==> src/rtl/prio_event_encoder.sv <==
// Registered priority event encoder: sticky pending bitmap feeding a valid/ready output stage.
// Optional PRIO_ENC_MASK_EN adds mask_in to exclude lines from selection without dropping their events.
module prio_event_encoder #(
  parameter int WIDTH      = 8,
  parameter bit HIGH_FIRST = 1'b1,
  localparam int IDX_W     = $clog2(WIDTH)
) (
  input  logic             clk,
  input  logic             rst,
  input  logic [WIDTH-1:0] req_in,
  input  logic             clr_all,
  input  logic             out_ready,
`ifdef PRIO_ENC_MASK_EN
  input  logic [WIDTH-1:0] mask_in,
`endif
  output logic             out_valid,
  output logic [IDX_W-1:0] out_idx,
  output logic [WIDTH-1:0] pending,
  output logic             overflow
);

  // Handshake: an event transfers on any edge where out_valid && out_ready.
  // out_valid/out_idx are held until that transfer (or clr_all).
  // out_ready only steers next state; it never reaches an output combinationally.

  logic             pop;
  logic             load;
  logic             ovf_hit;
  logic             win_any;
  logic [IDX_W-1:0] win_idx;
  logic [WIDTH-1:0] clrbit;
  logic [WIDTH-1:0] pend_n;
  logic [WIDTH-1:0] elig;

  always_comb begin
    pop     = out_valid & out_ready & ~clr_all;
    clrbit  = pop ? (WIDTH'(1) << out_idx) : '0;
    pend_n  = clr_all ? req_in : ((pending & ~clrbit) | req_in);
    load    = ~out_valid | pop | clr_all;
    ovf_hit = |(req_in & pending & ~clrbit);
    // A load with a presented bit only happens on pop or clr_all, so the
    // presented bit never needs excluding from pend_n here.
`ifdef PRIO_ENC_MASK_EN
    elig    = pend_n & ~mask_in;
`else
    elig    = pend_n;
`endif
    win_any = |elig;
    win_idx = '0;
    if (HIGH_FIRST) begin
      for (int i = 0; i < WIDTH; i++) begin
        if (elig[i]) win_idx = IDX_W'(i);
      end
    end else begin
      for (int i = WIDTH - 1; i >= 0; i--) begin
        if (elig[i]) win_idx = IDX_W'(i);
      end
    end
  end

  always_ff @(posedge clk or posedge rst) begin
    if (rst) begin
      pending   <= '0;
      out_valid <= 1'b0;
      out_idx   <= '0;
      overflow  <= 1'b0;
    end else begin
      pending  <= pend_n;
      overflow <= clr_all ? 1'b0 : (overflow | ovf_hit);
      if (load) begin
        out_valid <= win_any;
        out_idx   <= win_any ? win_idx : '0;
      end
    end
  end

endmodule
==> config.mk <==
export PLATFORM = ihp-sg13g2
export DESIGN_NAME = prio_event_encoder
export DESIGN_NICKNAME = d
export VERILOG_FILES = /design/src/rtl/prio_event_encoder.sv
export SDC_FILE = /design/constraint.sdc
export NUM_CORES = 1
export LEC_CHECK = 0
export BUFFER_PORTS_ARGS = -buffer_cell sg13g2_buf_2
export CAP_MARGIN = 30
export CORE_AREA = 20 20 83 86
export DETAILED_ROUTE_END_ITERATION = 10
export DIE_AREA = 0 0 103 106
export GPL_ROUTABILITY_DRIVEN = 0
export PLACE_DENSITY_LB_ADDON = 0.1
export SKIP_CTS_REPAIR_TIMING = 1
export SYNTH_ARGS = -nofsm -noshare
export SYNTH_HDL_FRONTEND = slang
export SYNTH_SLANG_ARGS = --single-unit
==> constraint.sdc <==
create_clock -name clk -period 1 [get_ports clk]
set_input_delay 0.05 -clock clk [delete_from_list [all_inputs] [get_ports clk]]
set_output_delay 0.05 -clock clk [all_outputs]
set_load 0.02 [all_outputs]
---- Word-level counts from Yosys, hierarchy flattened ----
Cells that the tools add are included.
word-level totals
  input bits .............................. 12
  flip-flop bits (word level) ............. 13
  output and inout bits ................... 13
operators by class
  muxes and demuxes ....................... 11
  bitwise logic cells ..................... 12
  shifts and indexed selects .............. 1
  reductions and logical operators ........ 2
operators by type and width
  operator                                                           number
  8-bit bitwise AND                                                  3
  3-bit two-way mux                                                  7
  8-bit two-way mux                                                  2
  8-bit OR reduction                                                 2
  8-bit NOT                                                          1
  8-bit bitwise OR                                                   1
  1-bit by 3-bit left shift with 8-bit output, first input constant  1
  1-bit bitwise OR                                                   3
  1-bit bitwise AND                                                  2
  1-bit two-way mux                                                  2
  1-bit NOT                                                          2

---- Logic depth before layout (Yosys ltp) ----
Gate-level depths: netlist of the first run.
  depth in word-level cells ............... 15
  depth in mapped cells ................... 7
  gate-level depth less buffers ........... 6

---- Worst setup path after synthesis of the first run ----
OpenSTA, ideal clock, no wires.
  path type ............................... register to register
  start ................................... register out_valid
  end ..................................... register out_valid
  library setup time ...................... 0.129 ns
  data required time ...................... 0.871 ns
  cell stages (with the launch flop) ...... 7
  setup slack ............................. -0.051 ns
  arrival time ............................ 0.922 ns
  buffers on the path ..................... 0
  cell sequence ........................... dfrbpq_1 > nand2_1 > o21ai_1 > nor2b_2 > inv_2 > nor4_2 > nand3_1
between the ends
  word-level cells in the longest chain between the ends .. 8
RTL lines
  what                             RTL line  source
  start, declared                  16        output logic out_valid,
  start signal, assigned           71        out_valid <= win_any;
  1-bit bitwise AND (2 in series)  36        pop = out_valid & out_ready & ~clr_all;
  8-bit two-way mux                37        clrbit = pop ? (WIDTH'(1) << out_idx) : '0;
  8-bit NOT                        38        pend_n = clr_all ? req_in : ((pending & ~clrbit) | req_in);
  8-bit bitwise AND                38
  8-bit bitwise OR                 38
  8-bit two-way mux                38
  via elig[3]                      33        logic [WIDTH-1:0] elig;
  8-bit OR reduction               48        win_any = |elig;
The timed path passes the listed nets, and every way through them passes these cells.
A chain may end at the register's enable or synchronous reset.

---- Worst setup path in the final report of the first run ----
  start ................................... register out_idx[2]
  end ..................................... register out_valid
between the ends
  word-level cells in the longest chain between the ends .. 7
RTL lines
  what                                         RTL line  source
  start, declared                              17        output logic [IDX_W-1:0] out_idx,
  start signal, assigned                       72        out_idx <= win_any ? win_idx : '0;
  1-bit by 3-bit left shift with 8-bit output  37
  8-bit two-way mux                            37
  8-bit NOT                                    38
  8-bit bitwise AND                            38
  8-bit bitwise OR                             38
  8-bit two-way mux                            38
  via elig[3]                                  33
  8-bit OR reduction                           48
The timed path passes the listed nets, and every way through them passes these cells.

==> flow_metrics.py, run 1 <==
metrics = {
    "outcome": {
        "status": "finished, violations left",
        "violations": "setup timing",
    },
    "run": {
        "maxCapViolations": 0,
    },
    "setup_path": {
        "critPathLaunchType": "register",
        "r2r_start": "out_idx[2]",
        "reg2reg_depth": 6,
        "worst_setup_path_end_kind": "register",
        "r2r-end": "out_valid",
        "required_ns": 1.06,
        "criticalPathCategory": "register to register",
        "ff2ff_setup_slack_ns": -0.04,
        "crit_arrival_ns": 1.10,
        "crit_end": "out_valid",
        "crit_start": "out_idx[2]",
        "crit_fanout": 6,
    },
    "pwr": {
        "p_int_uw": 859,
        "vdd_drop_max_mv": 3.15,
        "power_frac_clock_pct": 15.8,
        "combPwrFrac_pct": 20.1,
        "leakage_nw": 119,
        "switching_share_pct": 23.5,
        "powerDensity_nw_per_um2": 572,
        "p_switching_uw": 264,
        "seqPwrFrac_pct": 64.0,
    },
    "global_routing": {
        "grt_overflow": 0,
        "grt_util_metal4_pct": 0,
        "top_usage_layer": "Metal2",
        "antenna_found_initial": 0,
        "grt_start_max_net_pins": 8,
        "first_global_vias": 867,
        "grt_first_pass_wirelength_um": 5360,
        "grt_use_total_pct": 4.56,
        "use_metal3_pct": 7.41,
        "metal2_usage_pct": 11.4,
    },
    "clocking": {
        "cts_buffers": 3,
        "clk_latency_ns": 0.18,
        "path_clk_slew_ns": 0.09,
        "htree_levels": 1,
        "cts_sinks": 13,
        "tritoncts": "built",
        "clockBufferDepth": 2,
        "root_buffer": "buf_2",
    },
    "routing": {
        "drt_iter0_markers": 61,
        "drt-total-wl_um": 3620,
        "ant_nets": 0,
        "first_pass_iters": 4,
        "wl_metal4_um": 95,
        "drc_errors": 0,
        "vias_per_cell": 5.74,
        "wl_metal2_um": 1870,
        "detail_route.wl_per_cell_um": 23.0,
        "route.metal3.wl_um": 1650,
        "vias": 901,
    },
    "logic_synthesis": {
        "syn_avg_cell_area_um2": 14.0,
        "yosysTopAreaCellShare_pct": 43.4,
        "synthCells": 105,
        "ys_seq_area_share_pct": 43.4,
        "synth_cell_types": 25,
        "yosys.area.top_type": "dfrbpq_1",
        "synthTopCellsByArea": "dfrbpq_1 43%, a21oi_1 6.2%, o21ai_1 6.2%",
        "syn_area_um2": 1470,
        "ys.flop_type": "dfrbpq_1",
        "syn_nets": 117,
        "ys_warn_count": 1,
        "synth_common_cells": "13 x dfrbpq_1, 11 x nand2_1, 10 x a21oi_1, 10 x o21ai_1",
        "ys_seq_elements": 13,
        "post-synth-top-count-cell": "dfrbpq_1",
    },
    "final_layout": {
        "final_layout_size_suffix_gt1_share_pct": 31.2,
        "fin_nets": 170,
        "diodes": 0,
        "fin_util_pct": 52.0,
        "syn_to_final_growth_pct": 33.6,
        "fin_area_um2": 1960,
        "layout.cells.non_filler": 157,
    },
    "sta": {
        "maxSlewViolCount": 0,
        "drv_fanout": 0,
        "tightest_slew_ns": 0.205,
        "period_share_pct": 104,
        "rsz0062_at_grt": "yes",
        "finalHoldViolCount": 0,
        "finalCriticalPeriod_ns": 1.04,
        "finClkSkew_ns": 0.00762,
        "fmax_ghz": 0.960,
        "setup_viol": 2,
        "tns_ns": -0.0546,
        "post-route-worst-setup-slack_ns": -0.0415,
        "relSlewSlack_pct": 91.8,
    },
    "place": {
        "place_area_um2": 1800,
        "io_buffer_count": 24,
        "place_hpwl_um": 2890,
        "dp.cells": 143,
        "pre_cts_slack_ns": -0.0454,
    },
    "die": {
        "io_pins": 25,
        "taps": 0,
        "die_y_um": 106,
        "die_w_um": 103,
        "start_util_pct": 38.9,
        "core_um2": 3770,
        "rows": 16,
        "dieArea_um2": 10900,
    },
    "hold_path": {
        "worst_hold_path_type": "primary input to register",
    },
}
## cells by family after synthesis
group | Yosys count | share of synthesized area (%)
AOI/OAI and AO/OA | 25 | 16.4
DFF | 13 | 43.4
buffers and inverters | 11 | 4.45
and+or+nand+nor | 56 | 35.7
## per-stage QoR
step / total power, mW / hold slack [ns]
after CTS: 1.11 / 0.0581
after global routing: 1.17 / 0.0594
after floorplan: 0.843 / 0.153
final: 1.12 / 0.0628
after detailed placement: 0.937 / 0.258
after global placement: 0.935 / 0.250
## layer usage
| layer | vias up | share of wire, % |
|---|---|---|
| Metal4 | 0 | 2.6 |
| Metal2 | 404 | 52 |
| Metal3 | 18 | 46 |
| Metal1 | 479 | - |
| Metal5 | - | 0 |
## worst min path at each step
stage                         start          to  slack [ns]  cells past startpoint
final                     req_in[7]  pending[7]        0.06                      3
after global routing      req_in[4]  pending[4]        0.06                      3
after CTS                 req_in[7]  pending[7]        0.06                      3
after detailed placement  req_in[4]  pending[4]        0.26                      3
after global placement    req_in[4]  pending[4]        0.25                      3
after floorplan           req_in[4]  pending[4]        0.15                      2
## power groups by stage
stage          Sequential, mW  Clock [mW]  Combinational [mW]
4_1_cts                 0.716       0.186               0.207
2_1_floorplan           0.747           0              0.0967
3_5_place_dp            0.730           0               0.207
3_3_place_gp            0.728           0               0.207
5_1_grt                 0.720       0.204               0.248
6_report                0.719       0.178               0.226
## state kept, by name, summed over array words and instances (netlist names)
name	count
out_idx	3
out_valid	1
overflow	1
pending	8
## placed cells by master, fill, tap and decap left out, types with 2 or more instances in the layout
| cell type | instances |
|---|---|
| a21oi_1 | 10 |
| nand2b_1 | 4 |
| buf_2 | 28 |
| dfrbpq_2 | 4 |
| nand2_1 | 10 |
| nor2b_1 | 4 |
| o21ai_1 | 10 |
| a22oi_1 | 3 |
| and3_1 | 2 |
| dfrbpq_1 | 9 |
| nor3_1 | 4 |
| nor3_2 | 5 |
| nand3b_1 | 3 |
| inv_1 | 10 |
| nand3_1 | 6 |
| nor4_1 | 2 |
| buf_1 | 22 |
| nor2_2 | 4 |
| nor2_1 | 5 |
| buf_4 | 2 |
## area by class of cell
| type | count | area, um^2 |
|---|---|---|
| sequential | 13 | 644 |
| fill | 245 | 1810 |
| clock buffer | 3 | 27.2 |
| multi-input combinational | 81 | 813 |
| timing repair buffer | 49 | 415 |
| inverter | 10 | 56.2 |
| clock inverter | 1 | 5.44 |
## worst max-delay path, stage by stage (launching register included)
cell,delay [ns]
dfrbpq_2,0.22
nand3b_1,0.14
o21ai_1,0.12
nor2b_2,0.14
inv_2,0.04
nor4_2,0.16
nand3_1,0.10
(Power assumes the default switching activity.)
==> run 2, diff against run 1 <==
--- a/config.mk
+++ b/config.mk
@@ -5,6 +5,7 @@
 export SDC_FILE = /design/constraint.sdc
 export NUM_CORES = 1
 export LEC_CHECK = 0
+export ABC_CLOCK_PERIOD_IN_PS = 1000
 export BUFFER_PORTS_ARGS = -buffer_cell sg13g2_buf_2
 export CAP_MARGIN = 30
 export CORE_AREA = 20 20 83 86
@@ -12,7 +13,6 @@
 export DIE_AREA = 0 0 103 106
 export GPL_ROUTABILITY_DRIVEN = 0
 export PLACE_DENSITY_LB_ADDON = 0.1
-export SKIP_CTS_REPAIR_TIMING = 1
 export SYNTH_ARGS = -nofsm -noshare
 export SYNTH_HDL_FRONTEND = slang
 export SYNTH_SLANG_ARGS = --single-unit
==> run 2 against run 1 <==
The flow still finishes with violations (setup timing). Setup slack worse by 0.0039 ns. Critical path type unchanged. Clock skew is 0.0048 ns lower. Clock power hardly changed. Sequential power hardly changed. Count of clock-buffer cells in the layout stayed put. Die area stayed put.
==> flow_metrics.py, run 2 (same netlist as run 1, synthesis figures left out) <==
metrics = {
    "die": {
        "dieArea_um2": 10900,
        "io_pins": 25,
        "rows": 16,
        "core_um2": 3770,
        "die_y_um": 106,
        "start_util_pct": 38.9,
        "taps": 0,
        "die_w_um": 103,
    },
    "final_layout": {
        "final_layout_size_suffix_gt1_share_pct": 30.3,
        "reg_top3": "pending: 8 flops, out_idx: 3 flops",
        "layout.cells.non_filler": 155,
        "largest_reg_flops": 8,
        "diodes": 0,
        "fin_area_um2": 1960,
        "fin_nets": 168,
        "layout_common_cells": "27 x buf_2, 21 x buf_1",
        "largest_register": "pending",
        "syn_to_final_growth_pct": 33.4,
        "final_common_cell": "buf_2",
        "fin_util_pct": 51.9,
    },
    "setup_path": {
        "crit_fanout": 6,
        "worstPathCellList": "nand3b_1 > o21ai_1 > nor2b_2 > inv_2 > nor4_2 > nand3_1",
        "crit_family": "simple AND/OR/NAND/NOR gates",
        "cp_num_buf_inv": 1,
        "criticalPathCategory": "register to register",
        "slowest_stage": "dfrbpq_2",
        "crit_arrival_ns": 1.10,
        "worst_setup_path_end_kind": "register",
        "critPathLaunchType": "register",
        "required_ns": 1.06,
        "slowest_delay_ns": 0.23,
    },
    "pwr": {
        "vdd_drop_max_mv": 2.89,
        "finalPower_mw": 1.12,
        "leakage_nw": 123,
        "powerDensity_nw_per_um2": 572,
    },
    "sta": {
        "holdWs_ns": 0.0667,
        "fmax_ghz": 0.957,
        "tns_ns": -0.110,
        "tightest_slew_ns": 0.207,
        "rsz0062_at_grt": "yes",
        "finalHoldViolCount": 0,
        "maxSlewViolCount": 0,
        "drv_fanout": 0,
        "relSlewSlack_pct": 91.8,
        "period_share_pct": 105,
        "finClkSkew_ns": 0.00282,
        "setup_viol": 4,
        "finalCriticalPeriod_ns": 1.05,
        "post-route-worst-setup-slack_ns": -0.0454,
    },
    "run": {
        "maxCapViolations": 0,
    },
    "global_routing": {
        "antenna_found_initial": 0,
        "grt_overflow": 0,
        "first_global_vias": 892,
        "grt_start_max_net_pins": 8,
        "grt_use_total_pct": 4.63,
        "grt_first_pass_wirelength_um": 5490,
    },
    "clocking": {
        "cts_buffers": 3,
        "path_clk_slew_ns": 0.08,
        "root_buffer": "buf_2",
        "cts-hold-fix-buffers": 0,
        "clockBufferDepth": 2,
        "clk_latency_ns": 0.17,
        "cts_sinks": 13,
        "htree_levels": 1,
        "tritoncts": "built",
    },
    "routing": {
        "wl_metal2_um": 1910,
        "wl_metal4_um": 66,
        "drc_errors": 0,
        "route.metal3.wl_um": 1660,
        "first_pass_iters": 4,
        "detail_route.wl_per_cell_um": 23.5,
        "ant_nets": 0,
        "drt_iter0_markers": 71,
        "drt-total-wl_um": 3640,
        "vias": 901,
        "vias_per_cell": 5.81,
    },
    "outcome": {
        "status": "finished, violations left",
        "violations": "setup timing",
    },
    "place": {
        "dp.cells": 143,
        "place_hpwl_um": 2890,
        "io_buffer_count": 24,
        "pre_cts_slack_ns": -0.0454,
        "place_area_um2": 1800,
    },
    "hold_path": {
        "worst_hold_path_type": "primary input to register",
    },
}
run 2: cell types whose count changed in the layout (fill, tap and decap cells not counted):
cell and change:
buf_2 -1, dfrbpq_1 +1, nor2_2 -2, nor4_1 -2, nor4_2 +2, nor2_1 +2, dfrbpq_2 -1, buf_1 -1
run 2: path summary, 6_finish.rpt:
path / startpoint / endpoint / slack [ns] / cells after the start
setup / recovery: out_idx[1] / out_valid / -0.05 / 6
hold / removal: req_in[7] / pending[7] / 0.07 / 3
setup reg to reg: out_idx[1] / out_valid / -0.05 / 6
hold reg to reg: pending[0] / pending[0] / 0.37 / 2
max in group asynchronous: rst / pending[5] / 0.58 / 3
min in group asynchronous: rst / out_valid / 0.24 / 2
run 2: power breakdown:
group | switching (mW) | total, mW | internal, mW
sequential | 0.0195 | 0.718 | 0.698
clock | 0.113 | 0.177 | 0.0636
combinational | 0.131 | 0.226 | 0.0942
run 2: routing by layer:
layer | GRT usage, % | share of wire [%] | vias to the layer above
Metal5 | 0 | 0 | -
Metal4 | 0 | 1.8 | 0
Metal3 | 7.41 | 46 | 14
Metal2 | 11.8 | 52 | 411
Metal1 | - | - | 476
run 2: final cells by class:
cell class	count	area, um^2
Inverter	10	56.2
Clock inverter	1	5.44
Multi-Input combinational cell	81	827
Sequential cell	13	642
Clock buffer	3	27.2
Timing Repair Buffer	47	399
Fill cell	231	1820
run 2: repair_timing:
item / in CTS / in global routing
pin swaps: 2 / 9
setup buffers: 4 / 4
setup endpoints to repair: 4 / 5
cloned: 0 / 0
resized for setup: 3 / 6
run 2: worst reg2reg max path, stage by stage, from the launching register on:
cell and delay [ns]:
dfrbpq_2 0.23, nand3b_1 0.14, o21ai_1 0.12, nor2b_2 0.14, inv_2 0.04, nor4_2 0.16
nand3_1 0.10
==> run 3, diff against run 2 <==
--- a/config.mk
+++ b/config.mk
@@ -13,6 +13,7 @@
 export DIE_AREA = 0 0 103 106
 export GPL_ROUTABILITY_DRIVEN = 0
 export PLACE_DENSITY_LB_ADDON = 0.1
+export SETUP_SLACK_MARGIN = 0.3
 export SYNTH_ARGS = -nofsm -noshare
 export SYNTH_HDL_FRONTEND = slang
 export SYNTH_SLANG_ARGS = --single-unit
==> run 3 against run 2 <==
The flow still finishes with violations (setup timing). Register-to-register slack got worse by 0.06 ns. Setup slack got worse by 0.058 ns. Critical path depth unchanged. Core utilization increased by 8.2 points.
==> flow_metrics.py, run 3 (same netlist as run 1, synthesis figures left out) <==
metrics = {
    "outcome": {
        "status": "finished, violations left",
        "violations": "setup timing",
    },
    "setup_path": {
        "crit_start": "out_idx[2]",
        "r2r-end": "out_valid",
        "critPathLaunchType": "register",
        "crit_arrival_ns": 1.15,
        "criticalPathCategory": "register to register",
        "slowest_stage": "dfrbpq_2",
        "slowest_delay_ns": 0.22,
        "reg2reg_depth": 6,
        "crit_end": "out_valid",
        "r2r_start": "out_idx[2]",
        "worstPathCellList": "nand3b_1 > o21ai_1 > nor2b_2 > inv_2 > nor4_2 > nand3_1",
        "required_ns": 1.05,
        "ff2ff_setup_slack_ns": -0.10,
        "worst_setup_path_end_kind": "register",
        "crit_fanout": 4,
    },
    "place": {
        "dp.cells": 142,
        "io_buffer_count": 24,
        "place_hpwl_um": 2940,
    },
    "sta": {
        "finalCriticalPeriod_ns": 1.10,
        "rsz0062_at_grt": "yes",
        "maxSlewViolCount": 0,
        "fmax_ghz": 0.907,
        "tightest_slew_ns": 0.242,
        "finClkSkew_ns": 0.0114,
        "setup_viol": 5,
        "period_share_pct": 110,
        "post-route-worst-setup-slack_ns": -0.103,
        "drv_fanout": 0,
        "relSlewSlack_pct": 90.4,
        "finalHoldViolCount": 0,
    },
    "clocking": {
        "tritoncts": "built",
        "cts-hold-fix-buffers": 0,
        "root_buffer": "buf_2",
        "htree_levels": 1,
        "path_clk_slew_ns": 0.09,
        "cts_buffers": 3,
        "clockBufferDepth": 2,
        "cts_sinks": 13,
        "clk_latency_ns": 0.18,
    },
    "die": {
        "start_util_pct": 38.9,
        "dieArea_um2": 10900,
        "io_pins": 25,
        "die_y_um": 106,
        "rows": 16,
        "taps": 0,
        "die_w_um": 103,
        "core_um2": 3770,
    },
    "global_routing": {
        "grt_first_pass_wirelength_um": 6230,
        "grt_overflow": 0,
        "first_global_vias": 989,
        "grt_use_total_pct": 5.18,
        "antenna_found_initial": 0,
        "grt_start_max_net_pins": 9,
    },
    "routing": {
        "ant_nets": 0,
        "detail_route.wl_per_cell_um": 23.9,
        "drt_iter0_markers": 64,
        "vias_per_cell": 5.90,
        "top_layer": "Metal4",
        "drc_errors": 0,
        "vias": 1014,
        "first_pass_iters": 4,
        "wl_metal4_um": 93,
        "drt-total-wl_um": 4120,
        "wl_metal2_um": 2220,
        "route.metal3.wl_um": 1810,
    },
    "final_layout": {
        "layout.cells.non_filler": 172,
        "syn_to_final_growth_pct": 54.4,
        "reg_top3": "pending: 8 flops, out_idx: 3 flops",
        "final_layout_size_suffix_gt1_share_pct": 39.5,
        "final_common_cell": "buf_2",
        "largest_register": "pending",
        "largest_reg_flops": 8,
        "layout_common_cells": "33 x buf_2, 26 x buf_1, 10 x o21ai_1, 10 x nand2_1, 9 x dfrbpq_1",
        "diodes": 0,
        "fin_nets": 185,
    },
    "pwr": {
        "powerDensity_nw_per_um2": 515,
        "finalPower_mw": 1.17,
        "leakage_nw": 106,
        "vdd_drop_max_mv": 4.46,
    },
    "run": {
        "maxCapViolations": 0,
    },
    "hold_path": {
        "worst_hold_path_type": "primary input to register",
    },
}
[run 3: cell types whose count changed in the layout (fill, tap and decap cells not counted), sizes merged]
cell	change
buf	+17
[run 3: per-layer routing]
metal,vias up,global-route usage [%]
Metal4,0,0
Metal1,509,-
Metal2,483,13.7
Metal3,22,7.93
Metal5,-,0
[run 3: final cells by class]
class                           instances  area, um^2
Clock buffer                            3        27.2
Clock inverter                          1        5.44
Fill cell                             224        1510
Inverter                               10        59.9
Multi-Input combinational cell         81         855
Sequential cell                        13         644
Timing Repair Buffer                   64         675
[run 3: stage by stage]
step                utilization, %  TNS (ns)  worst slack, ns  hold slack, ns  instance area [um^2]
finish                        60.0    -0.344           -0.103          0.0742                  2270
global route                  60.0    -0.751           -0.184          0.0831                  2270
CTS                           56.4    -0.200          -0.0740          0.0606                  2130
detailed placement            47.6   -0.0447          -0.0447           0.262                  1800
global placement              47.6   -0.0589          -0.0589           0.256                  1800
floorplan                        -         0           0.0289           0.159                  1480
[run 3: critical path: cells and delay by family, from the launching register on]
kind	cells	cell delay, ns
flip-flops	1	0.22
AND/OR/NAND/NOR	4	0.58
AO/OA/AOI/OAI	1	0.13
buffers and inverters	1	0.04
[run 3: what timing repair did]
item                                    in CTS  in global routing
endpoints found under the setup margin      13                 16
setup buffers                               21                  5
pin swaps                                   15                  9
resized for setup                           25                 11
[run 3: power breakdown]
part           total (mW)  switching, mW  internal, mW
combinational       0.269          0.150         0.120
sequential          0.718         0.0189         0.699
clock               0.179          0.116        0.0637
total                1.17          0.284         0.883
[run 3: worst min path at each step]
stage,from,end,slack [ns],depth (start not counted)
after floorplan,req_in[4],pending[4],0.16,2
after CTS,req_in[7],pending[7],0.06,3
final,req_in[7],pending[7],0.07,3
after global routing,req_in[7],pending[7],0.08,3
after global placement,req_in[4],pending[4],0.26,3
after detailed placement,req_in[7],pending[7],0.26,3
